**src/rtl/load_store_unit.sv**
```systemverilog
// Load/store unit: turns RV32I load/store requests into data-memory bus
// commands. Aligned accesses use one bus cycle with a lane mask; misaligned
// accesses are either split into byte accesses or rejected with an error,
// depending on ALLOW_MISALIGNED.

package MemoryBus;
    typedef struct packed {
        logic [29:0] address;     // word index
        logic [31:0] write_data;  // LSB-justified store data
        logic        mem_read;
        logic        mem_write;
        logic [3:0]  mask_byte;
    } Cmd;

    typedef struct packed {
        logic [31:0] read_data;
    } Result;
endpackage

module load_store_unit #(
    parameter bit ALLOW_MISALIGNED = 1'b1
) (
    input  logic             clk,
    input  logic             rst,
    input  logic             req_valid,
    output logic             req_ready,
    input  logic             req_write,
    input  logic [2:0]       req_funct3,
    input  logic [31:0]      req_addr,
    input  logic [31:0]      req_wdata,
    output logic             resp_valid,
    output logic [31:0]      resp_data,
    output logic             resp_error,
    output MemoryBus::Cmd    membuscmd,
    input  MemoryBus::Result membusres
);

    typedef enum logic [1:0] {
        IDLE   = 2'd0,
        ACCESS = 2'd1,
        RESP   = 2'd2
    } state_t;

    localparam MemoryBus::Cmd CMD_IDLE = '{
        address:    30'd0,
        write_data: 32'd0,
        mem_read:   1'b0,
        mem_write:  1'b0,
        mask_byte:  4'd0
    };

    // Loads accept all five width codes, stores only SB/SH/SW.
    function automatic logic is_legal(input logic write, input logic [2:0] f3);
        logic ok;
        ok = 1'b0;
        case (f3)
            3'd0, 3'd1, 3'd2: ok = 1'b1;
            3'd4, 3'd5:       ok = ~write;
            default:          ok = 1'b0;
        endcase
        return ok;
    endfunction

    // Bytes are never misaligned; halfwords need addr[0]=0, words addr[1:0]=0.
    function automatic logic is_misaligned(input logic [1:0] size, input logic [1:0] lo);
        logic mis;
        mis = 1'b0;
        case (size)
            2'd1:    mis = lo[0];
            2'd2:    mis = (lo != 2'd0);
            default: mis = 1'b0;
        endcase
        return mis;
    endfunction

    // Store data stays in the low bits; the mask tells memory which lanes.
    function automatic logic [31:0] lsb_justify(input logic [1:0] size, input logic [31:0] wd);
        logic [31:0] v;
        v = wd;
        case (size)
            2'd0:    v = {24'd0, wd[7:0]};
            2'd1:    v = {16'd0, wd[15:0]};
            default: v = wd;
        endcase
        return v;
    endfunction

    function automatic MemoryBus::Cmd aligned_cmd(input logic write, input logic [1:0] size,
                                                  input logic [31:0] a, input logic [31:0] wd);
        MemoryBus::Cmd c;
        c            = CMD_IDLE;
        c.address    = a[31:2];
        c.write_data = write ? lsb_justify(size, wd) : 32'd0;
        c.mem_read   = ~write;
        c.mem_write  = write;
        case (size)
            2'd0:    c.mask_byte = 4'b0001 << a[1:0];
            2'd1:    c.mask_byte = 4'b0011 << a[1:0];
            default: c.mask_byte = 4'b1111;
        endcase
        return c;
    endfunction

    function automatic MemoryBus::Cmd byte_cmd(input logic write, input logic [31:0] a,
                                               input logic [7:0] b);
        MemoryBus::Cmd c;
        c            = CMD_IDLE;
        c.address    = a[31:2];
        c.write_data = write ? {24'd0, b} : 32'd0;
        c.mem_read   = ~write;
        c.mem_write  = write;
        c.mask_byte  = 4'b0001 << a[1:0];
        return c;
    endfunction

    function automatic logic [7:0] select_byte(input logic [31:0] w, input logic [1:0] idx);
        logic [7:0] b;
        b = w[7:0];
        case (idx)
            2'd0:    b = w[7:0];
            2'd1:    b = w[15:8];
            2'd2:    b = w[23:16];
            default: b = w[31:24];
        endcase
        return b;
    endfunction

    function automatic logic [31:0] extend(input logic [2:0] f3, input logic [31:0] raw);
        logic [31:0] v;
        v = 32'd0;
        case (f3)
            3'd0:    v = {{24{raw[7]}}, raw[7:0]};
            3'd1:    v = {{16{raw[15]}}, raw[15:0]};
            3'd2:    v = raw;
            3'd4:    v = {24'd0, raw[7:0]};
            3'd5:    v = {16'd0, raw[15:0]};
            default: v = 32'd0;
        endcase
        return v;
    endfunction

    state_t        state_r;
    logic          req_ready_r;
    logic          resp_valid_r;
    logic          resp_error_r;
    logic [31:0]   resp_data_r;
    MemoryBus::Cmd cmd_r;
    logic          write_r;
    logic [2:0]    funct3_r;
    logic [31:0]   addr_r;
    logic [31:0]   wdata_r;
    logic          split_r;
    logic [1:0]    cnt_r;
    logic [1:0]    last_cnt_r;
    logic [31:0]   raw_r;

    logic          legal_s;
    logic          misaligned_s;
    logic          reject_s;
    logic          split_s;
    logic [1:0]    cnt_next_s;
    logic [31:0]   byte_addr_s;
    logic [31:0]   next_byte_addr_s;
    logic [7:0]    lane_byte_s;
    logic [31:0]   raw_next_s;

    // Classify the incoming request: legal width code, alignment, split or reject.
    always_comb begin
        legal_s      = is_legal(req_write, req_funct3);
        misaligned_s = is_misaligned(req_funct3[1:0], req_addr[1:0]);
        reject_s     = ~legal_s | (misaligned_s & ~ALLOW_MISALIGNED);
        split_s      = misaligned_s & ALLOW_MISALIGNED;
    end

    // Byte-split addressing and load-data assembly for the current ACCESS cycle.
    always_comb begin
        cnt_next_s       = cnt_r + 2'd1;
        byte_addr_s      = addr_r + {30'd0, cnt_r};
        next_byte_addr_s = addr_r + {30'd0, cnt_next_s};
        lane_byte_s      = select_byte(membusres.read_data, byte_addr_s[1:0]);
        raw_next_s       = raw_r;
        if (split_r) begin
            case (cnt_r)
                2'd0:    raw_next_s[7:0]   = lane_byte_s;
                2'd1:    raw_next_s[15:8]  = lane_byte_s;
                2'd2:    raw_next_s[23:16] = lane_byte_s;
                default: raw_next_s[31:24] = lane_byte_s;
            endcase
        end else begin
            raw_next_s = membusres.read_data >> {addr_r[1:0], 3'b000};
        end
    end

    // Request FSM with registered bus command and response outputs.
    always_ff @(posedge clk or negedge rst) begin
        if (!rst) begin
            state_r      <= IDLE;
            req_ready_r  <= 1'b1;
            resp_valid_r <= 1'b0;
            resp_error_r <= 1'b0;
            resp_data_r  <= 32'd0;
            cmd_r        <= CMD_IDLE;
            write_r      <= 1'b0;
            funct3_r     <= 3'd0;
            addr_r       <= 32'd0;
            wdata_r      <= 32'd0;
            split_r      <= 1'b0;
            cnt_r        <= 2'd0;
            last_cnt_r   <= 2'd0;
            raw_r        <= 32'd0;
        end else begin
            case (state_r)
                IDLE: begin
                    if (req_valid) begin
                        write_r     <= req_write;
                        funct3_r    <= req_funct3;
                        addr_r      <= req_addr;
                        wdata_r     <= req_wdata;
                        split_r     <= split_s;
                        cnt_r       <= 2'd0;
                        last_cnt_r  <= split_s ? ((req_funct3[1:0] == 2'd2) ? 2'd3 : 2'd1) : 2'd0;
                        raw_r       <= 32'd0;
                        req_ready_r <= 1'b0;
                        if (reject_s) begin
                            state_r      <= RESP;
                            resp_valid_r <= 1'b1;
                            resp_error_r <= 1'b1;
                            resp_data_r  <= 32'd0;
                            cmd_r        <= CMD_IDLE;
                        end else begin
                            state_r <= ACCESS;
                            cmd_r   <= split_s ? byte_cmd(req_write, req_addr, req_wdata[7:0])
                                               : aligned_cmd(req_write, req_funct3[1:0],
                                                             req_addr, req_wdata);
                        end
                    end else begin
                        state_r <= IDLE;
                    end
                end
                ACCESS: begin
                    raw_r <= raw_next_s;
                    if (cnt_r == last_cnt_r) begin
                        state_r      <= RESP;
                        cmd_r        <= CMD_IDLE;
                        resp_valid_r <= 1'b1;
                        resp_error_r <= 1'b0;
                        resp_data_r  <= write_r ? 32'd0 : extend(funct3_r, raw_next_s);
                    end else begin
                        cnt_r <= cnt_next_s;
                        cmd_r <= byte_cmd(write_r, next_byte_addr_s,
                                          select_byte(wdata_r, cnt_next_s));
                    end
                end
                RESP: begin
                    state_r      <= IDLE;
                    req_ready_r  <= 1'b1;
                    resp_valid_r <= 1'b0;
                    resp_error_r <= 1'b0;
                    resp_data_r  <= 32'd0;
                end
                default: begin
                    state_r      <= IDLE;
                    req_ready_r  <= 1'b1;
                    resp_valid_r <= 1'b0;
                    resp_error_r <= 1'b0;
                    resp_data_r  <= 32'd0;
                    cmd_r        <= CMD_IDLE;
                end
            endcase
        end
    end

    assign req_ready  = req_ready_r;
    assign resp_valid = resp_valid_r;
    assign resp_error = resp_error_r;
    assign resp_data  = resp_data_r;
    assign membuscmd  = cmd_r;

endmodule

```
**config.mk**
```make
export PLATFORM = ihp-sg13g2
export DESIGN_NAME = load_store_unit
export DESIGN_NICKNAME = d
export VERILOG_FILES = /design/src/rtl/load_store_unit.sv
export SDC_FILE = /design/constraint.sdc
export NUM_CORES = 1
export LEC_CHECK = 0
export BUFFER_PORTS_ARGS = -buffer_cell sg13g2_buf_2
export CAP_MARGIN = 20
export CORE_ASPECT_RATIO = 0.75
export CORE_MARGIN = 20
export CORE_UTILIZATION = 50
export CTS_BUF_LIST = sg13g2_buf_8
export DETAILED_ROUTE_END_ITERATION = 10
export HOLD_SLACK_MARGIN = 0.05
export PLACE_DENSITY = 0.81
export SLEW_MARGIN = 20
export SYNTH_ARGS = -nofsm -noshare
export SYNTH_HDL_FRONTEND = slang
export SYNTH_SLANG_ARGS = --single-unit
```
**constraint.sdc**
```tcl
create_clock -name clk -period 3.2 [get_ports clk]
set_input_delay 0.64 -clock clk [delete_from_list [all_inputs] [get_ports clk]]
set_output_delay 0.64 -clock clk [all_outputs]
set_load 0.03 [all_outputs]
```
**ihp-sg13g2_excerpts/config.mk**
```make
# Some lines of ihp-sg13g2/config.mk
# A value set with ?= is a default, which the design's own settings replace.
export DONT_USE_CELLS += \
sg13g2_lgcp_1 \
sg13g2_sighold \
sg13g2_slgcp_1 \
sg13g2_dfrbp_2
export IO_PLACER_V ?= Metal2
export IO_PLACER_H ?= Metal3
export CORE_MARGIN ?= 17.5
export PLACE_DENSITY ?= 0.65
export MIN_ROUTING_LAYER    ?= Metal2
export MAX_ROUTING_LAYER    ?= Metal5
```
**ihp-sg13g2_excerpts/tech.lef**
```lef
# Some lines of ihp-sg13g2/lef/sg13g2_tech.lef
LAYER Metal1
  TYPE ROUTING ;
  DIRECTION HORIZONTAL ;
  PITCH 0.42 ;
  WIDTH 0.16 ;
END Metal1
LAYER Metal2
  TYPE ROUTING ;
  DIRECTION VERTICAL ;
  PITCH 0.48 ;
  WIDTH 0.20 ;
END Metal2
LAYER Metal3
  TYPE ROUTING ;
  DIRECTION HORIZONTAL ;
  PITCH 0.42 ;
  WIDTH 0.20 ;
END Metal3
LAYER Metal4
  TYPE ROUTING ;
  DIRECTION VERTICAL ;
  PITCH 0.48 ;
  WIDTH 0.20 ;
END Metal4
LAYER Metal5
  TYPE ROUTING ;
  DIRECTION HORIZONTAL ;
  PITCH 0.42 ;
  WIDTH 0.20 ;
END Metal5
# Some lines of ihp-sg13g2/lef/sg13g2_stdcell.lef
SITE CoreSite
  CLASS CORE ;
  SIZE 0.48 BY 3.78 ;
END CoreSite
```
**ihp-sg13g2_excerpts/setRC.tcl**
```tcl
# Some lines of ihp-sg13g2/setRC.tcl
# kohm/um and pF/um, for estimates until the routed wires are extracted.
set_layer_rc -layer Metal2 -resistance 2.53519E-03 -capacitance 1.69121E-04
set_layer_rc -layer Metal3 -resistance 1.54329E-03 -capacitance 1.82832E-04
set_layer_rc -layer Metal4 -resistance 6.31424E-04 -capacitance 1.66454E-04
set_layer_rc -layer Metal5 -resistance 6.84051E-04 -capacitance 8.57431E-05
set_wire_rc -signal -resistance 2.07259E-03 -capacitance 1.73072E-04
set_wire_rc -clock -resistance 2.48603E-03 -capacitance 1.44812E-04
```
**ihp-sg13g2_excerpts/cells.lib**
```liberty
/* Excerpt of the cell library that the flow read, with its values unchanged. Cells: for some kinds
   of gate, the type with the most instances after synthesis of the first run. Some cells of the
   worst setup path after layout of the first run are included. Delay tables are given for some arcs
   of that path, cut to the rows and columns near its slews and loads. Further tables are examples,
   with their first few index points only. Other cells, attributes and tables are omitted. */
/* ihp-sg13g2/lib/sg13g2_stdcell_typ_1p20V_25C.lib */
library (sg13g2_stdcell_typ_1p20V_25C) {
  delay_model : table_lookup;
  capacitive_load_unit (1,pf);
  leakage_power_unit : "1pW";
  time_unit : "1ns";
  voltage_unit : "1V";
  nom_temperature : 25;
  nom_voltage : 1.2;
  operating_conditions (sg13g2_stdcell_typ_1p20V_25C) {
    process : 1;
    temperature : 25;
    voltage : 1.2;
  }
  lu_table_template (TIMING_DELAY_7x7ds1) {
    variable_1 : input_net_transition;
    variable_2 : total_output_net_capacitance;
  }
  power_lut_template (passive_POWER_7x1ds1) {
    variable_1 : input_transition_time;
  }
  cell (sg13g2_a22oi_1) {
    area : 10.8486;
    cell_leakage_power : 138.865;
    pin (Y) {
      direction : "output";
      function : "!((A1*A2)+(B1*B2))";
    }
    pin (A1) {
      direction : "input";
      capacitance : 0.00310361;
      rise_capacitance : 0.00308057;
      fall_capacitance : 0.00312665;
    }
    pin (A2) {
      direction : "input";
      capacitance : 0.00309569;
      rise_capacitance : 0.00314706;
      fall_capacitance : 0.00304433;
    }
    pin (B1) {
      direction : "input";
      capacitance : 0.00303787;
      rise_capacitance : 0.00317505;
      fall_capacitance : 0.0029007;
    }
    pin (B2) {
      direction : "input";
      capacitance : 0.00301539;
      rise_capacitance : 0.00307879;
      fall_capacitance : 0.002952;
    }
  }
  cell (sg13g2_dfrbpq_1) {
    area : 48.9888;
    cell_leakage_power : 510.516;
    pin (Q) {
      direction : "output";
      function : "IQ";
      timing () {
        related_pin : "CLK";
        timing_sense : non_unate;
        timing_type : rising_edge;
        cell_rise (TIMING_DELAY_7x7ds1) {
          index_1 ("0.0186, 0.0966, 0.174");
          index_2 ("0.0234, 0.039");
          values ( \
            "0.221556, 0.264872", \
            "0.259702, 0.303134", \
            "0.28525, 0.328671" \
          );
        }
      }
    }
    pin (CLK) {
      direction : "input";
      capacitance : 0.00276968;
      rise_capacitance : 0.00296935;
      fall_capacitance : 0.00253673;
      internal_power () {
        rise_power (passive_POWER_7x1ds1) {
          index_1 ("0.0186, 0.0966");
          values ( \
            "0.0110468, 0.0106605" \
          );
        }
      }
    }
    pin (D) {
      direction : "input";
      capacitance : 0.00141962;
      rise_capacitance : 0.00140953;
      fall_capacitance : 0.00142972;
    }
    pin (RESET_B) {
      direction : "input";
      capacitance : 0.00508666;
      rise_capacitance : 0.00509659;
      fall_capacitance : 0.00507838;
    }
    ff (IQ,IQN) {
      clear : "RESET_B'";
      clocked_on : "CLK";
      next_state : "D";
    }
  }
  cell (sg13g2_nand2_1) {
    area : 7.2576;
    cell_leakage_power : 81.2456;
    pin (Y) {
      direction : "output";
      function : "!(A*B)";
    }
    pin (A) {
      direction : "input";
      capacitance : 0.00288593;
      rise_capacitance : 0.00292764;
      fall_capacitance : 0.00284422;
    }
    pin (B) {
      direction : "input";
      capacitance : 0.00297812;
      rise_capacitance : 0.00309603;
      fall_capacitance : 0.0028602;
    }
  }
  cell (sg13g2_nand4_1) {
    area : 10.8864;
    pin (Y) {
      direction : "output";
      function : "!(A*B*C*D)";
      timing () {
        related_pin : "C";
        timing_sense : negative_unate;
        timing_type : combinational;
        cell_fall (TIMING_DELAY_7x7ds1) {
          index_1 ("0.0186, 0.0966");
          index_2 ("0.001, 0.0234");
          values ( \
            "0.0791897, 0.257114", \
            "0.10484, 0.287102" \
          );
        }
      }
    }
    pin (A) {
      direction : "input";
      capacitance : 0.00287103;
      rise_capacitance : 0.00290247;
      fall_capacitance : 0.00283958;
    }
    pin (B) {
      direction : "input";
      capacitance : 0.00301034;
      rise_capacitance : 0.00310698;
      fall_capacitance : 0.00291369;
    }
    pin (C) {
      direction : "input";
      capacitance : 0.00302907;
      rise_capacitance : 0.00313842;
      fall_capacitance : 0.00291972;
    }
    pin (D) {
      direction : "input";
      capacitance : 0.00299934;
      rise_capacitance : 0.00312127;
      fall_capacitance : 0.00287742;
    }
  }
  cell (sg13g2_nor2_1) {
    area : 7.2576;
    pin (Y) {
      direction : "output";
      function : "!(A+B)";
      timing () {
        related_pin : "B";
        timing_sense : negative_unate;
        timing_type : combinational;
        cell_rise (TIMING_DELAY_7x7ds1) {
          index_1 ("0.174, 0.3294, 0.6408");
          index_2 ("0.0234, 0.039, 0.0648");
          values ( \
            "0.236449, 0.327929, 0.476635", \
            "0.294866, 0.395804, 0.54924", \
            "0.382659, 0.507416, 0.682432" \
          );
        }
      }
    }
    pin (A) {
      direction : "input";
      capacitance : 0.00304068;
      rise_capacitance : 0.00301218;
      fall_capacitance : 0.00306918;
    }
    pin (B) {
      direction : "input";
      capacitance : 0.00291906;
      rise_capacitance : 0.00299277;
      fall_capacitance : 0.00284534;
    }
  }
  cell (sg13g2_o21ai_1) {
    area : 9.072;
    cell_leakage_power : 126.64;
    pin (Y) {
      direction : "output";
      function : "!((A1+A2)*B1)";
      timing () {
        related_pin : "A1";
        timing_sense : negative_unate;
        timing_type : combinational;
        cell_fall (TIMING_DELAY_7x7ds1) {
          index_1 ("0.174, 0.3294");
          index_2 ("0.001, 0.0234");
          values ( \
            "0.089886, 0.206298", \
            "0.11147, 0.254549" \
          );
        }
      }
    }
    pin (A1) {
      direction : "input";
      capacitance : 0.00337155;
      rise_capacitance : 0.00346418;
      fall_capacitance : 0.00327892;
    }
    pin (A2) {
      direction : "input";
      capacitance : 0.0033406;
      rise_capacitance : 0.00352754;
      fall_capacitance : 0.00315366;
    }
    pin (B1) {
      direction : "input";
      capacitance : 0.00320963;
      rise_capacitance : 0.00329962;
      fall_capacitance : 0.00311964;
    }
  }
  cell (sg13g2_xnor2_1) {
    area : 14.5152;
    pin (Y) {
      direction : "output";
      function : "!(A^B)";
      timing () {
        related_pin : "A";
        timing_sense : non_unate;
        timing_type : combinational;
        cell_fall (TIMING_DELAY_7x7ds1) {
          index_1 ("0.0966, 0.174");
          index_2 ("0.039, 0.0648");
          values ( \
            "0.245791, 0.352727", \
            "0.280224, 0.388321" \
          );
        }
      }
    }
    pin (A) {
      direction : "input";
      capacitance : 0.00562179;
      rise_capacitance : 0.00565498;
      fall_capacitance : 0.0055886;
    }
    pin (B) {
      direction : "input";
      capacitance : 0.00508831;
      rise_capacitance : 0.00510961;
      fall_capacitance : 0.00506701;
    }
  }
}
```
==> After elaboration in Yosys (flattened, before gate mapping) <==
Cells that the tools add are included.
{ "word_totals": {"mem_bits_rw": 0, "output_inout_bits": 103, "mem_bits_ro": 0, "n_memories": 0, "word_cells": 114, "inputBits": 103, "reg_bits": 210, "latch_bits": 0} }
{ "classes": {"muxes": 44, "n_div": 0, "n_lt_le_gt_ge": 0, "mul": 0, "addsub": 3, "n_shift": 4, "n_reduce_logical": 18, "eq_ne": 23, "bitwise": 4} }
{ "op_table": {"columns": ["op", "count"], "rows": [
  ["32-bit 2-to-1 mux", 7],
  ["68-bit 2-to-1 mux", 3],
  ["68-bit one-hot mux with 3 select lines", 1],
  ["32-bit one-hot mux with 2 select lines", 3],
  ["32-bit one-hot mux with 5 select lines", 1],
  ["8-bit 2-to-1 mux", 6],
  ["8-bit one-hot mux with 3 select lines", 2],
  ["38-bit 2-to-1 mux", 1],
  ["32-bit by 2-bit adder with 32-bit output", 1],
  ["32-bit by 5-bit >> shifter with 32-bit output", 1],
  ["2-bit 2-to-1 mux", 7],
  ["3-bit == test (second input constant)", 4],
  ["2-bit by 1-bit == test with 1-bit output (second input constant)", 5],
  ["2-bit == test (second input constant)", 5],
  ["2-bit zero test", 5],
  ["1-bit one-hot mux with 2 select lines", 5],
  ["2-bit inequality test (second input constant)", 4],
  ["2-bit one-hot mux with 2 select lines", 2],
  ["4-bit one-hot mux with 2 select lines", 1],
  ["2-bit AND reduction", 4],
  ["1-bit by 2-bit << shifter with 4-bit output (first input constant)", 2],
  ["3-bit by 1-bit == test with 1-bit output (second input constant)", 2],
  ["3-bit by 2-bit == test with 1-bit output (second input constant)", 2],
  ["3-bit zero test", 2],
  ["10 further kinds", 20]
]} }

==> Depth between registers and ports, before layout <==
Gate-level depths: netlist of the first run.
{ "logic_depth": {"word_depth": 9, "mapped_depth": 10, "mapped_depth_nobuf": 5} }

==> Least setup slack after synthesis of the first run <==
No wires, ideal clock.
{ "synth_timing": {"path_kind": "input port to flip-flop", "from": "in req_funct3[1]", "to": "reg cmd_r, in the netlist membuscmd[28]", "path_buffers": 3, "setup_time_ns": 0.117, "cell_stages": 8, "t_arrival_ns": 1.489, "t_required_ns": 3.083, "slack_ns": 1.594, "path_cell_list": "buf_2 a21o_1 buf_2 or3_1 nor3_2 buf_2 a22oi_1 inv_1"} }
{ "synth_via": {"elab_chain_cells": 7, "word_cells_on_any_way": 18, "classes_between": "6 x eq/ne; 8 x mux; 4 x reduce/logical"} }
{ "synth_lines": {"columns": ["item", "line", "rtl"], "rows": [
  ["from (decl)", "28", "input logic [2:0] req_funct3,"],
  ["2-bit by 1-bit == test with 1-bit output / 2-bit zero test (equally long branches)", "68, 80", null],
  ["32-bit one-hot mux with 2 select lines", "80", "case (size)"],
  ["32-bit 2-to-1 mux", "93", "c.write_data = write ? lsb_justify(size, wd) : 32'd0;"],
  ["38-bit 2-to-1 mux", "232", "cmd_r <= split_s ? byte_cmd(req_write, req_addr, req_wdata[7:0])"],
  ["68-bit 2-to-1 mux (*)", "224", "if (reject_s) begin"],
  ["68-bit 2-to-1 mux (*)", "214", "if (req_valid) begin"],
  ["68-bit one-hot mux with 3 select lines (*)", "212", "case (state_r)"],
  ["to (signal assigned)", "232", null],
  ["to (signal assigned)", "250", "cmd_r <= byte_cmd(write_r, next_byte_addr_s,"],
  ["to (decl)", "147", "MemoryBus::Cmd cmd_r;"]
]} }
Every way passes the cells marked *; elsewhere a longest branch is shown, timed or not. The select of a mux whose other input is x is not followed.
A chain may end at the register's enable or synchronous reset.

==> Worst setup path in the final report of the first run <==
{ "layout_timing": {"from": "reg cnt_r[1]", "to": "reg raw_r[17]"} }
{ "layout_via": {"elab_chain_cells": 6, "word_cells_on_any_way": 9, "classes_between": "1 x add/sub; 3 x eq/ne; 4 x mux; 1 x reduce/logical"} }
{ "layout_lines": {"columns": ["item", "line", "rtl"], "rows": [
  ["from (decl)", "153", "logic [1:0] cnt_r;"],
  ["from (signal assigned)", "249", "cnt_r <= cnt_next_s;"],
  ["2-bit adder", "178", "byte_addr_s = addr_r + {30'd0, cnt_r};"],
  ["2-bit == test (tied with other cells)", "119", "case (idx)"],
  ["8-bit one-hot mux with 3 select lines", "119", null],
  ["8-bit 2-to-1 mux (*)", "183", "case (cnt_r)"],
  ["32-bit 2-to-1 mux (*)", "182", "if (split_r) begin"],
  ["32-bit one-hot mux with 2 select lines (*)", "212", null],
  ["to (signal assigned)", "241", "raw_r <= raw_next_s;"],
  ["to (decl)", "155", "logic [31:0] raw_r;"]
]} }
Every way passes the cells marked *; elsewhere a longest branch is shown, timed or not.

==> Use of the excerpt's cells after synthesis of the first run <==
{ "synth_cell_usage": {"columns": ["cell", "count", "area_um2"], "rows": [
  ["dfrbpq_1", 209, 10238.7],
  ["o21ai_1", 143, 1297.3],
  ["a22oi_1", 111, 1204.2],
  ["nand2_1", 92, 667.7],
  ["nand4_1", 46, 500.8],
  ["nor2_1", 24, 174.2],
  ["xnor2_1", 13, 188.7],
  ["types not in the excerpt (27)", 576, 6557.2],
  ["all cells", 1214, 20828.7]
]} }

==> Cell delays on the worst setup path of the routed design of the first run <==
With extracted wires. A load is pins plus wire; the timer also models wire resistance, so a delay can differ from the table's value at that load.
{ "layout_launch": {"path_kind": "flip-flop to flip-flop", "launch_clk_at_ns": 0.2710} }
{ "layout_path_arcs": {"columns": ["cell", "arc", "edges", "input_wire_delay_ns", "in_slew_ns", "fanout", "load_cap_pF", "cell_delay_ns", "t_out_ns"], "rows": [
  ["dfrbpq_1", "CLK->Q", "rise->rise", 0.0000, 0.0326, 7, 0.0365, 0.2645, 0.5356],
  ["xnor2_1", "A->Y", "rise->fall", 0.0004, 0.1531, 7, 0.0435, 0.2890, 0.8249],
  ["buf_1", "A->X", "fall->fall", 0.0009, 0.2660, 6, 0.0268, 0.1893, 1.0152],
  ["buf_1", "A->X", "fall->fall", 0.0003, 0.0914, 7, 0.0405, 0.1778, 1.1933],
  ["buf_1", "A->X", "fall->fall", 0.0008, 0.1306, 8, 0.0320, 0.1705, 1.3646],
  ["buf_1", "A->X", "fall->fall", 0.0004, 0.1054, 7, 0.0344, 0.1686, 1.5336],
  ["nand3_1", "B->Y", "fall->rise", 0.0003, 0.1122, 1, 0.0036, 0.0697, 1.6036],
  ["nand4_1", "C->Y", "rise->fall", 0.0000, 0.0510, 2, 0.0139, 0.1932, 1.7968],
  ["nor2_1", "B->Y", "fall->rise", 0.0002, 0.1824, 3, 0.0282, 0.2678, 2.0648],
  ["o21ai_1", "A1->Y", "rise->fall", 0.0005, 0.2543, 1, 0.0044, 0.1209, 2.1863]
]} }
{ "layout_capture": {"t_arrival_ns": 2.1863, "t_required_ns": 3.3467, "slack_ns": 1.1603} }

==> out/qor.yml, run 1 <==
timing:
  hold_viol: 0
  worst_pin_slew_ps: 770
  slew_headroom_pct: 69.3
  drv_fanout: 0
  fin_skew_ps: 15.6
  finalMaxSlewViolations: 0
  min_period_ps: 2040
  min_period_over_period_pct: 63.7
  fmax_mhz: 490
  rsz0062_at_grt: "no"
  setup_viol: 0
  tns_ps: 0
clock_tree:
  post-cts-setup-buffer-count: 0
  cts_resized: 0
  path_clk_slew_ps: 30
  cts_made_buffers: 32
  clock_sinks: 209
  ctsRootBufferMaster: "buf_8"
  cts_hold_buf: 0
  htree_levels: 2
  clock_latency_ps: 280
  clockBufferDepth: 3
  cts_tree: "built"
yosys:
  seq_area_frac_synth_pct: 49.2
  yosys.area.top_type: "dfrbpq_1"
  synth_nets: 1317
  ys_ff_latch: 209
  syn_avg_cell_area_um2: 17.2
  yosys-top-cells-area: "dfrbpq_1 (49%), mux2_1 (7.7%), o21ai_1 (6.2%)"
  yosysMostFrequentCell: "dfrbpq_1"
  synth_ff_type: "dfrbpq_1"
  syn_inst: 1214
  synth_warnings: 1
  netlist_area_um2: 20800
  yosys.area.top_type_share_pct: 49.2
  synth_top_cells_by_count: "dfrbpq_1 (209), o21ai_1 (143), a22oi_1 (111)"
  synthDistinctLibCells: 34
routing:
  viasPerCell: 7.05
  drt-total-wl_um: 50900
  wire_per_inst_um: 34.5
  drtIter0Drc: 575
  num_vias: 10400
  drtPass1Iterations: 4
  drtAntennaViolNets: 0
  drc_errors: 0
power:
  finalPower_w: 0.0105
  pwr-share-seq_pct: 50.7
  p_switching_w: 0.00347
  power_frac_comb_pct: 35.7
  swShare_pct: 33.0
  p_leak_nw: 1230
  ir_worst_vdd_mv: 8.00
  pwr_density_cell_nw_per_um2: 449
  p_int_w: 0.00703
  clockPowerShare_pct: 13.6
critical_path:
  worstPathMaxFanout: 8
  end_kind: "flop"
  path_class: "flop to flop"
  cp.required_ps: 3350
  startpoint: "cnt_r[1]$_DFFE_PN0P_"
  r2r-end: "raw_r[17]$_DFFE_PN0P_"
  crit_end: "raw_r[17]$_DFFE_PN0P_"
  arrival_ps: 2190
  rr_startpoint: "cnt_r[1]$_DFFE_PN0P_"
  reg2regPathDepth: 9
  worst-r2r-setup-slack_ps: 1160
  critPathLaunchType: "flop"
floorplanning:
  die_w_um: 276
  dieArea_um2: 59800
  fp-row-count: 46
  start_util_pct: 50.9
  ios: 206
  core_area_um2: 40900
  die-height_um: 217
  taps: 0
status:
  status: "completed"
flow_run:
  cap_violations: 0
placement:
  place_hpwl_um: 40700
  gp_congestion: 0.601
  portBuffers: 205
grt:
  grt_antenna_before_repair: 0
  grt_pass1_wl_um: 76500
  overflow: 0
  grt.total_usage_pct: 10.7
  first_global_vias: 10600
  grt_max_degree: 9
cells_and_area:
  nNetsFinal: 1575
  drive_gt1_share_pct: 17.3
  diodes: 0
  area_growth_pct: 12.1
min_path:
  hold_path.class: "flop to flop"
  min_from: "write_r$_DFFE_PN0P_"
## sequential cells by signal, indices dropped and copies added, names as in the netlist
register / cells
addr_r: 32
raw_r: 32
wdata_r: 32
state_r: 2
req_ready: 1
membuscmd: 68
funct3_r: 3
write_r: 1
resp_valid: 1
cnt_r: 2
resp_error: 1
last_cnt_r: 2
resp_data: 32
## metal layers
| metal | wire length, um | up-vias | track usage [%] | part of all wire (%) |
|---|---|---|---|---|
| Metal4 | 2070 | 28 | 0.250 | 4.1 |
| Metal3 | 24600 | 415 | 18.7 | 48 |
| Metal2 | 24000 | 4867 | 24.3 | 47 |
| Metal5 | 228 | - | 0.166 | 0.45 |
| Metal1 | - | 5070 | - | - |
## power groups by stage
stage	Clock (W)	Sequential, W	Combinational [W]
floorplan	0	0.00543	0.00251
global placement	0	0.00532	0.00356
detailed placement	0	0.00534	0.00366
CTS	0.00144	0.00532	0.00368
global route	0.00153	0.00540	0.00402
finish	0.00143	0.00532	0.00375
## cell type report
| class | instances | area [um^2] |
|---|---|---|
| inverter | 65 | 354 |
| fill | 2181 | 17500 |
| clock inverter | 2 | 23.6 |
| multi-input combinational | 822 | 9110 |
| clock buffer | 33 | 778 |
| timing repair buffer | 342 | 2860 |
| sequential | 209 | 10200 |
## cell families (layout without fill, tap and decap cells)
| logic type | Yosys count | count (layout) | share of synthesized area, % |
|---|---|---|---|
| simple gates | 388 | 388 | 17.5 |
| buf+inv | 183 | 442 | 7.11 |
| xor+xnor | 20 | 20 | 1.39 |
| flops | 209 | 209 | 49.2 |
| compound gates | 315 | 315 | 15.2 |
| mux | 99 | 99 | 9.68 |
## worst min path at each step
stage / endpoint / cells after the start / slack [ps]
3_3_place_gp: write_r$_DFFE_PN0P_ / 2 / 270
3_5_place_dp: write_r$_DFFE_PN0P_ / 2 / 280
5_1_grt: write_r$_DFFE_PN0P_ / 2 / 300
6_report: write_r$_DFFE_PN0P_ / 2 / 290
4_1_cts: membuscmd[12]$_DFFE_PN0P_ / 2 / 290
2_1_floorplan: write_r$_DFFE_PN0P_ / 2 / 260
## metrics by stage
stage / instances / util, % / cell area, um^2 / hold WS [ps] / setup WS, ps
finish: 1473 / 57.1 / 23400 / 288 / 1160
global route: 1473 / 57.1 / 23400 / 302 / 1050
CTS: 1473 / 57.1 / 23400 / 286 / 1240
detailed placement: 1438 / 55.2 / 22600 / 276 / 1190
global placement: 1438 / 55.2 / 22600 / 274 / 1200
floorplan: 1214 / - / 20800 / 263 / 1590
## worst max-delay path, stage by stage (launching register included)
cell and delay [ps]:
dfrbpq_1 260, xnor2_1 290, buf_1 190, buf_1 180, buf_1 170, buf_1 170
nand3_1 70, nand4_1 190, nor2_1 270, o21ai_1 120
## cells in the final DEF (no fill, tap or decap)
| master | instances |
|---|---|
| a21o_1 | 11 |
| a21oi_1 | 38 |
| a221oi_1 | 12 |
| a22oi_1 | 111 |
| and2_1 | 42 |
| and3_1 | 8 |
| and4_1 | 3 |
| buf_1 | 136 |
| buf_2 | 206 |
| buf_8 | 33 |
| dfrbpq_1 | 209 |
| inv_1 | 66 |
| inv_8 | 1 |
| mux2_1 | 88 |
| mux4_1 | 11 |
| nand2_1 | 92 |
| nand2_2 | 1 |
| nand2b_1 | 9 |
| nand3_1 | 84 |
| nand3b_1 | 8 |
| nand4_1 | 46 |
| nor2_1 | 24 |
| nor2_2 | 2 |
| nor2b_1 | 7 |
| nor3_1 | 13 |
| nor3_2 | 8 |
| nor4_1 | 10 |
| nor4_2 | 4 |
| o21ai_1 | 143 |
| or2_1 | 18 |
| or3_1 | 3 |
| or4_1 | 6 |
| xnor2_1 | 13 |
| xor2_1 | 7 |
No activity file was read; power rests on OpenSTA's default activity.
==> inputs of run 2 (changes only) <==
--- a/config.mk
+++ b/config.mk
@@ -5,6 +5,7 @@
 export SDC_FILE = /design/constraint.sdc
 export NUM_CORES = 1
 export LEC_CHECK = 0
+export ABC_AREA = 1
 export BUFFER_PORTS_ARGS = -buffer_cell sg13g2_buf_2
 export CAP_MARGIN = 20
 export CORE_ASPECT_RATIO = 0.75
@@ -13,7 +14,7 @@
 export CTS_BUF_LIST = sg13g2_buf_8
 export DETAILED_ROUTE_END_ITERATION = 10
 export HOLD_SLACK_MARGIN = 0.05
-export PLACE_DENSITY = 0.81
+export PLACE_DENSITY = 0.82
 export SLEW_MARGIN = 20
 export SYNTH_ARGS = -nofsm -noshare
 export SYNTH_HDL_FRONTEND = slang
==> constraint.sdc (replaced) <==
create_clock -name clk -period 2.02 [get_ports clk]
set_input_delay 0.404 -clock clk [delete_from_list [all_inputs] [get_ports clk]]
set_output_delay 0.404 -clock clk [all_outputs]
set_load 0.03 [all_outputs]
==> run 2 against run 1 <==
Effect of this change: the flow now finishes with violations (setup timing); fmax shrank 8.3%; cell count grew 13%; core utilization grew 3.9 points; largest cell class unchanged; clock power grew 57%; clock-buffer cell count is the same; synthesized area down 7.0%; wire length down 10%; largest power group unchanged; critical path type unchanged.
==> out/qor.yml, run 2 <==
clock_tree:
  clock_sinks: 209  # unchanged
  cts_tree: "built"
  ctsRootBufferMaster: "buf_8"
  cts_made_buffers: 32  # unchanged
  path_clk_slew_ps: 40  # about the same
  clock_latency_ps: 270  # about the same
  cts_hold_buf: 0  # unchanged
  htree_levels: 2  # unchanged
  clockBufferDepth: 3  # unchanged
cells_and_area:
  finalInstanceArea_um2: 23000  # -1.4%
  fillCellCount: 1993  # -8.6%
  drive_gt1_share_pct: 18.4  # +1.1 points
  largest_register_ffs: 68  # unchanged
  area_growth_pct: 18.9
  layout_commonest_cell: "buf_2"
  stdcell_count: 1666  # +13%
  diodes: 0  # unchanged
  nNetsFinal: 1768  # +12%
  final_cell_mix: "buf_2 (221), o21ai_1 (214), dfrbpq_1 (208)"
timing:
  setup_viol: 9  # +9
  worst_pin_slew_ps: 568  # -202 ps
  fmax_mhz: 450  # -8.3%
  fin_skew_ps: 7.88  # -7.70 ps
  min_period_ps: 2220  # +184 ps
  setup_slack_ps: -203  # -1360 ps
  finalMaxSlewViolations: 0  # unchanged
  tns_ps: -1240  # -1240 ps
  min_period_over_period_pct: 110  # +46 points
  hold_viol: 0  # unchanged
  slew_headroom_pct: 77.3  # +8.1 points
  rsz0062_at_grt: "yes"
  drv_fanout: 0  # unchanged
grt:
  first_global_vias: 10300  # -3.3%
  grt_pass1_wl_um: 69400  # -9.2%
  grt_max_degree: 9  # unchanged
  overflow: 0  # unchanged
  grt.total_usage_pct: 10.3  # -0.41 points
  grt_antenna_before_repair: 0  # unchanged
critical_path:
  critPathLaunchType: "flop"
  arrival_ps: 2370  # +180 ps
  path_class: "flop to flop"
  worstPathMaxFanout: 3  # -5
  reg2regPathDepth: 19  # +10
  cp.required_ps: 2170  # -1180 ps
  worst-r2r-setup-slack_ps: -200  # -1360 ps
  end_kind: "flop"
  r2r-end: "membuscmd[65]$_DFFE_PN0P_"
  rr_startpoint: "cnt_r[0]$_DFFE_PN0P_"
routing:
  drtAntennaViolNets: 0  # unchanged
  drc_errors: 0  # unchanged
  drtPass1Iterations: 5  # +1
  metal4_length_um: 2050  # -1.1%
  num_vias: 10200  # -2.2%
  wire_per_inst_um: 27.4  # -21%
  drtIter0Drc: 631  # +9.7%
  drt-total-wl_um: 45600  # -10%
  metal2_length_um: 21400  # -11%
  wl_metal3_um: 22100  # -10%
  viasPerCell: 6.10  # -14%
yosys:
  syn_avg_cell_area_um2: 14.8  # -14%
  seq_area_frac_synth_pct: 52.9  # +3.7 points
  synthDistinctLibCells: 25  # -26%
  synth_nets: 1412  # +7.2%
  yosys-top-cells-area: "dfrbpq_1 (53%), o21ai_1 (10%), nand2_1 (8.1%)"
  netlist_area_um2: 19400  # -7.0%
  syn_inst: 1309  # +7.8%
  yosys.area.top_type_share_pct: 52.9  # +3.7 points
  synth_warnings: 1  # unchanged
  synth_top_cells_by_count: "nand2_1 (216), o21ai_1 (214), dfrbpq_1 (209)"
  ys_ff_latch: 209  # unchanged
  yosys.area.top_type: "dfrbpq_1"
  synth_ff_type: "dfrbpq_1"
  yosysMostFrequentCell: "nand2_1"
placement:
  place_hpwl_um: 36800  # -9.8%
  detailed_place.area_um2: 22000  # -2.5%
  place_ws_ps: -231  # -1430 ps
  gp_congestion: 0.586  # -2.5%
  placed_cells: 1616  # +12%
  portBuffers: 205  # unchanged
min_path:
  hold_path.class: "flop to flop"
  hold_end: "resp_data[13]$_DFFE_PN0P_"
  min_from: "resp_data[13]$_DFFE_PN0P_"
  hold_depth: 2  # unchanged
power:
  ir_worst_vdd_mv: 21.0  # +160%
  pwr_density_cell_nw_per_um2: 716  # +59%
  p_leak_nw: 1040  # -15%
floorplanning:
  start_util_pct: 51.3  # +0.36 points
  dieArea_um2: 56200  # -5.9%
  core_area_um2: 37800  # -7.7%
  die_w_um: 267  # -3.1%
  taps: 0  # unchanged
  die-height_um: 210  # -2.9%
  ios: 206  # unchanged
  fp-row-count: 44  # -4.3%
status:
  violations: "setup timing"
  status: "finished, violations left"
flow_run:
  cap_violations: 0  # unchanged
## run 2: changes by cell type in the layout (fill, tap and decap cells not counted), moves of 39 or more
cell / change
inv_1: +134
nand2_1: +111
a21oi_1: +82
o21ai_1: +71
mux2_1: -65
and2_1: -41
nand4_1: -40
a22oi_1: -39
## run 2: final cells by class
cell class	count	area, um^2	share of cell area (%)
Clock inverter	2	23.6	0.102
Multi-Input combinational cell	819	7490	32.5
Sequential cell	209	10200	44.5
Inverter	202	1100	4.80
Timing Repair Buffer	401	3400	14.8
Clock buffer	33	778	3.38
## run 2: kinds of logic after synthesis
family	Yosys count	synth area share [%]
muxes	23	2.15
xor gates and xnor gates	4	0.300
DFF	209	52.9
buffers and inverters	281	8.92
AOI/OAI and AO/OA	421	20.6
and+or+nand+nor	371	15.1
## run 2: repair_timing
item                                    CTS  global route
setup buffers                             7            29
endpoints found under the setup margin    9            54
pin swaps                                 5             7
hold endpoints to repair                  0             0
resized for setup                         5            27
## run 2: report_power, final
group          internal [W]  total, W  switching [W]
registers           0.00774   0.00821       0.000472
logic               0.00198   0.00604        0.00405
clock network       0.00121   0.00224        0.00102
## run 2: metrics by stage
step / utilization, % / total power (W) / hold WS, ps
after global routing: 61.0 / 0.0173 / 286
final: 61.0 / 0.0165 / 291
after floorplan: - / 0.0119 / 276
after global placement: 58.3 / 0.0138 / 278
after CTS: 60.5 / 0.0162 / 291
after detailed placement: 58.3 / 0.0140 / 283
## run 2: metal layers
metal	global-route usage (%)	share of wire, %
Metal2	23.3	47
Metal3	18.3	48
Metal4	0.277	4.5
Metal5	0	0.17
## run 2: critical path, stage by stage (launching register included)
cell	delay, ps
dfrbpq_2	190
xnor2_1	140
nor2_2	90
a21oi_2	60
nor3_2	90
nand4_1	150
nor3_2	110
nand4_1	150
nor3_2	100
nand4_1	160
nor3_2	110
nand4_1	110
buf_4	110
nor2_2	60
nand2_2	60
nor2_2	70
nand2_2	70
o21ai_1	130
nand2_2	70
a21oi_2	60
## run 2: worst max path at each step
stage | to | startpoint | slack [ps]
4_1_cts | membuscmd[65]$_DFFE_PN0P_ | cnt_r[0]$_DFFE_PN0P_ | -210
3_5_place_dp | membuscmd[64]$_DFFE_PN0P_ | cnt_r[0]$_DFFE_PN0P_ | -230
6_report | membuscmd[65]$_DFFE_PN0P_ | cnt_r[0]$_DFFE_PN0P_ | -200
5_1_grt | membuscmd[67]$_DFFE_PN0P_ | cnt_r[0]$_DFFE_PN0P_ | -420
3_3_place_gp | membuscmd[64]$_DFFE_PN0P_ | cnt_r[0]$_DFFE_PN0P_ | -140
2_1_floorplan | membuscmd[65]$_DFFE_PN0P_ | cnt_r[0]$_DFFE_PN0P_ | -410
==> inputs of run 3 (changes only) <==
--- a/config.mk
+++ b/config.mk
@@ -10,11 +10,11 @@
 export CAP_MARGIN = 20
 export CORE_ASPECT_RATIO = 0.75
 export CORE_MARGIN = 20
-export CORE_UTILIZATION = 50
+export CORE_UTILIZATION = 35
 export CTS_BUF_LIST = sg13g2_buf_8
 export DETAILED_ROUTE_END_ITERATION = 10
 export HOLD_SLACK_MARGIN = 0.05
-export PLACE_DENSITY = 0.82
+export PLACE_DENSITY = 0.63
 export SLEW_MARGIN = 20
 export SYNTH_ARGS = -nofsm -noshare
 export SYNTH_HDL_FRONTEND = slang
==> constraint.sdc (replaced) <==
create_clock -name clk -period 2.02 [get_ports clk]
set_input_delay 0.404 -clock clk [delete_from_list [all_inputs] [get_ports clk]]
set_output_delay 0.404 -clock clk [all_outputs]
set_load 0.05 [all_outputs]
==> run 3 against run 2 <==
Effect of this change: the flow still finishes with violations (setup timing); final area did not move; register-to-register slack got worse by 110 ps; worst setup slack got worse by 110 ps; core utilization fell by 19 points; critical path depth fell by 1; total power rose by 2.4%; sequential power barely moved; clock power rose by 2%; cell count rose by 0.24%; fmax fell by 4.7%; highest routed layer unchanged.
==> out/qor.yml, run 3 (synthesized netlist as in run 2, its figures left out) <==
cells_and_area:
  layout_commonest_cell: "buf_2"
  finish.utilization_pct: 42.4  # -19 points
  seqCellArea_um2: 10200  # unchanged
  nNetsFinal: 1772  # +0.23%
  drive_gt1_share_pct: 17.6  # -0.82 points
  fillCellCount: 3413  # +71%
  stdcell_count: 1670  # +0.24%
  diodes: 0  # unchanged
  multi_input_area_um2: 7450  # -0.46%
  largest_register_ffs: 68  # unchanged
  final_cell_mix: "buf_2 (218), o21ai_1 (214), dfrbpq_1 (208)"
  area_growth_pct: 18.9  # unchanged
placement:
  placed_cells: 1629  # +0.80%
  portBuffers: 205  # unchanged
  gp_congestion: 0.554  # -5.3%
  place_hpwl_um: 39300  # +7.0%
floorplanning:
  dieArea_um2: 76000  # +35%
  taps: 0  # unchanged
  start_util_pct: 35.7  # -16 points
  fp-row-count: 53  # +20%
  die-height_um: 244  # +16%
  core_area_um2: 54300  # +44%
  die_w_um: 312  # +17%
  ios: 206  # unchanged
power:
  p_leak_nw: 2060  # +97%
  ir_worst_vdd_mv: 10.7  # -49%
  pwr_density_cell_nw_per_um2: 733  # +2.4%
  finalPower_w: 0.0169  # +2.4%
clock_tree:
  path_clk_slew_ps: 30  # about the same
  cts_hold_buf: 0  # unchanged
  clock_latency_ps: 280  # about the same
  clock_sinks: 209  # unchanged
  ctsRootBufferMaster: "buf_8"
  cts_made_buffers: 32  # unchanged
  clockBufferDepth: 3  # unchanged
  cts_tree: "built"
  htree_levels: 2  # unchanged
flow_run:
  cap_violations: 0  # unchanged
timing:
  min_period_over_period_pct: 116  # +5.5 points
  drv_fanout: 0  # unchanged
  fmax_mhz: 428  # -4.7%
  slew_headroom_pct: 85.2  # +7.9 points
  fin_skew_ps: 12.7  # +4.86 ps
  setup_slack_ps: -314  # -111 ps
  worst_pin_slew_ps: 372  # -197 ps
  rsz0062_at_grt: "yes"
  hold_viol: 0  # unchanged
  min_period_ps: 2330  # +111 ps
  setup_viol: 11  # +2
  finalMaxSlewViolations: 0  # unchanged
routing:
  num_vias: 9955  # -2.0%
  metal2_length_um: 23100  # +8.1%
  drt-total-wl_um: 48800  # +6.9%
  drtPass1Iterations: 4  # -1
  drtIter0Drc: 470  # -26%
  metal4_length_um: 830  # -59%
  wire_per_inst_um: 29.2  # +6.7%
  drtAntennaViolNets: 0  # unchanged
  wl_metal3_um: 24800  # +12%
  viasPerCell: 5.96  # -2.2%
  drc_errors: 0  # unchanged
critical_path:
  crit_chain: "xnor2_1, nor2_2, a21oi_2, nor3_2, nand4_1, nor3_2, nand4_1, nor3_2, nand4_1, nor3_2, nand4_1, buf_4, nor3_2, nand2_2, buf_2, nand2_2, nand3_1, a22oi_1"
  end_kind: "flop"
  worst-r2r-setup-slack_ps: -310  # -110 ps
  cp_top_family: "simple AND/OR/NAND/NOR gates"
  path_class: "flop to flop"
  worstPathMaxFanout: 3  # unchanged
  critical_path_buf_inv_count: 2  # +1
  cp.required_ps: 2150  # -20 ps
  cp_common_cell: "nor3_2"
  cpMaxStageDelayCell: "dfrbpq_2"
  critPathLaunchType: "flop"
  arrival_ps: 2470  # +100 ps
  slowest_delay_ps: 190  # about the same
status:
  violations: "setup timing"
  status: "finished, violations left"
grt:
  grt_antenna_before_repair: 0  # unchanged
  grt.total_usage_pct: 8.18  # -2.2 points
  grt_max_degree: 9  # unchanged
  overflow: 0  # unchanged
  grt_pass1_wl_um: 72800  # +4.9%
  first_global_vias: 10400  # +1.5%
min_path:
  hold_path.class: "flop to flop"
==> run 3: repair_timing <==
item / in CTS / in global routing
pin swaps: 6 / 13
setup endpoints to repair: 10 / 31
setup buffers: 5 / 3
endpoints found under the hold margin: 0 / 0
gates cloned: 0 / 0
gates resized for setup: 2 / 16
==> run 3: worst register-to-register path, stage by stage (launching register included) <==
cell      delay (ps)
dfrbpq_2         190
xnor2_1          140
nor2_2            80
a21oi_2           50
nor3_2            90
nand4_1          150
nor3_2           120
nand4_1          180
nor3_2           140
nand4_1          180
nor3_2           130
nand4_1          120
buf_4            120
nor3_2           120
nand2_2           90
buf_2            100
nand2_2           30
nand3_1           70
a22oi_1          100
==> run 3: stage by stage <==
step | setup TNS [ps] | area [um^2] | setup WS, ps | hold slack, ps
5_1_grt | -5420 | 23000 | -579 | 274
2_1_floorplan | -2920 | 19400 | -411 | 276
4_1_cts | -1950 | 23000 | -276 | 276
3_5_place_dp | -2200 | 22100 | -303 | 281
3_3_place_gp | -1750 | 22100 | -257 | 280
6_report | -2390 | 23000 | -314 | 287
==> run 3: layer usage <==
metal	part of all wire [%]	global-route usage, %
Metal3	51	15.1
Metal2	47	17.8
Metal4	1.7	0.0571
Metal5	0.014	0
==> run 3: area by class of cell <==
cell class | instances | share of cell area, %
multi-input combinational | 819 | 32.3
timing repair buffer | 405 | 14.9
sequential | 209 | 44.5
clock buffer | 33 | 3.38
clock inverter | 2 | 0.102
inverter | 202 | 4.80
==> run 3: where the power goes <==
group | internal (W) | switching, W | total [W]
Sequential | 0.00774 | 0.000483 | 0.00822
Clock | 0.00122 | 0.00107 | 0.00229
Combinational | 0.00195 | 0.00442 | 0.00638
Total | 0.0109 | 0.00598 | 0.0169
==> run 3: path summary, 6_finish.rpt <==
kind / cells after the start / startpoint / to
max: 18 / cnt_r[0]$_DFFE_PN0P_ / membuscmd[62]$_DFFE_PN0P_
min: 2 / resp_data[26]$_DFFE_PN0P_ / resp_data[26]$_DFFE_PN0P_
max reg2reg: 18 / cnt_r[0]$_DFFE_PN0P_ / membuscmd[62]$_DFFE_PN0P_
min reg2reg: 2 / resp_data[26]$_DFFE_PN0P_ / resp_data[26]$_DFFE_PN0P_
max in group asynchronous: 4 / rst / membuscmd[24]$_DFFE_PN0P_
min in group asynchronous: 1 / rst / raw_r[6]$_DFFE_PN0P_
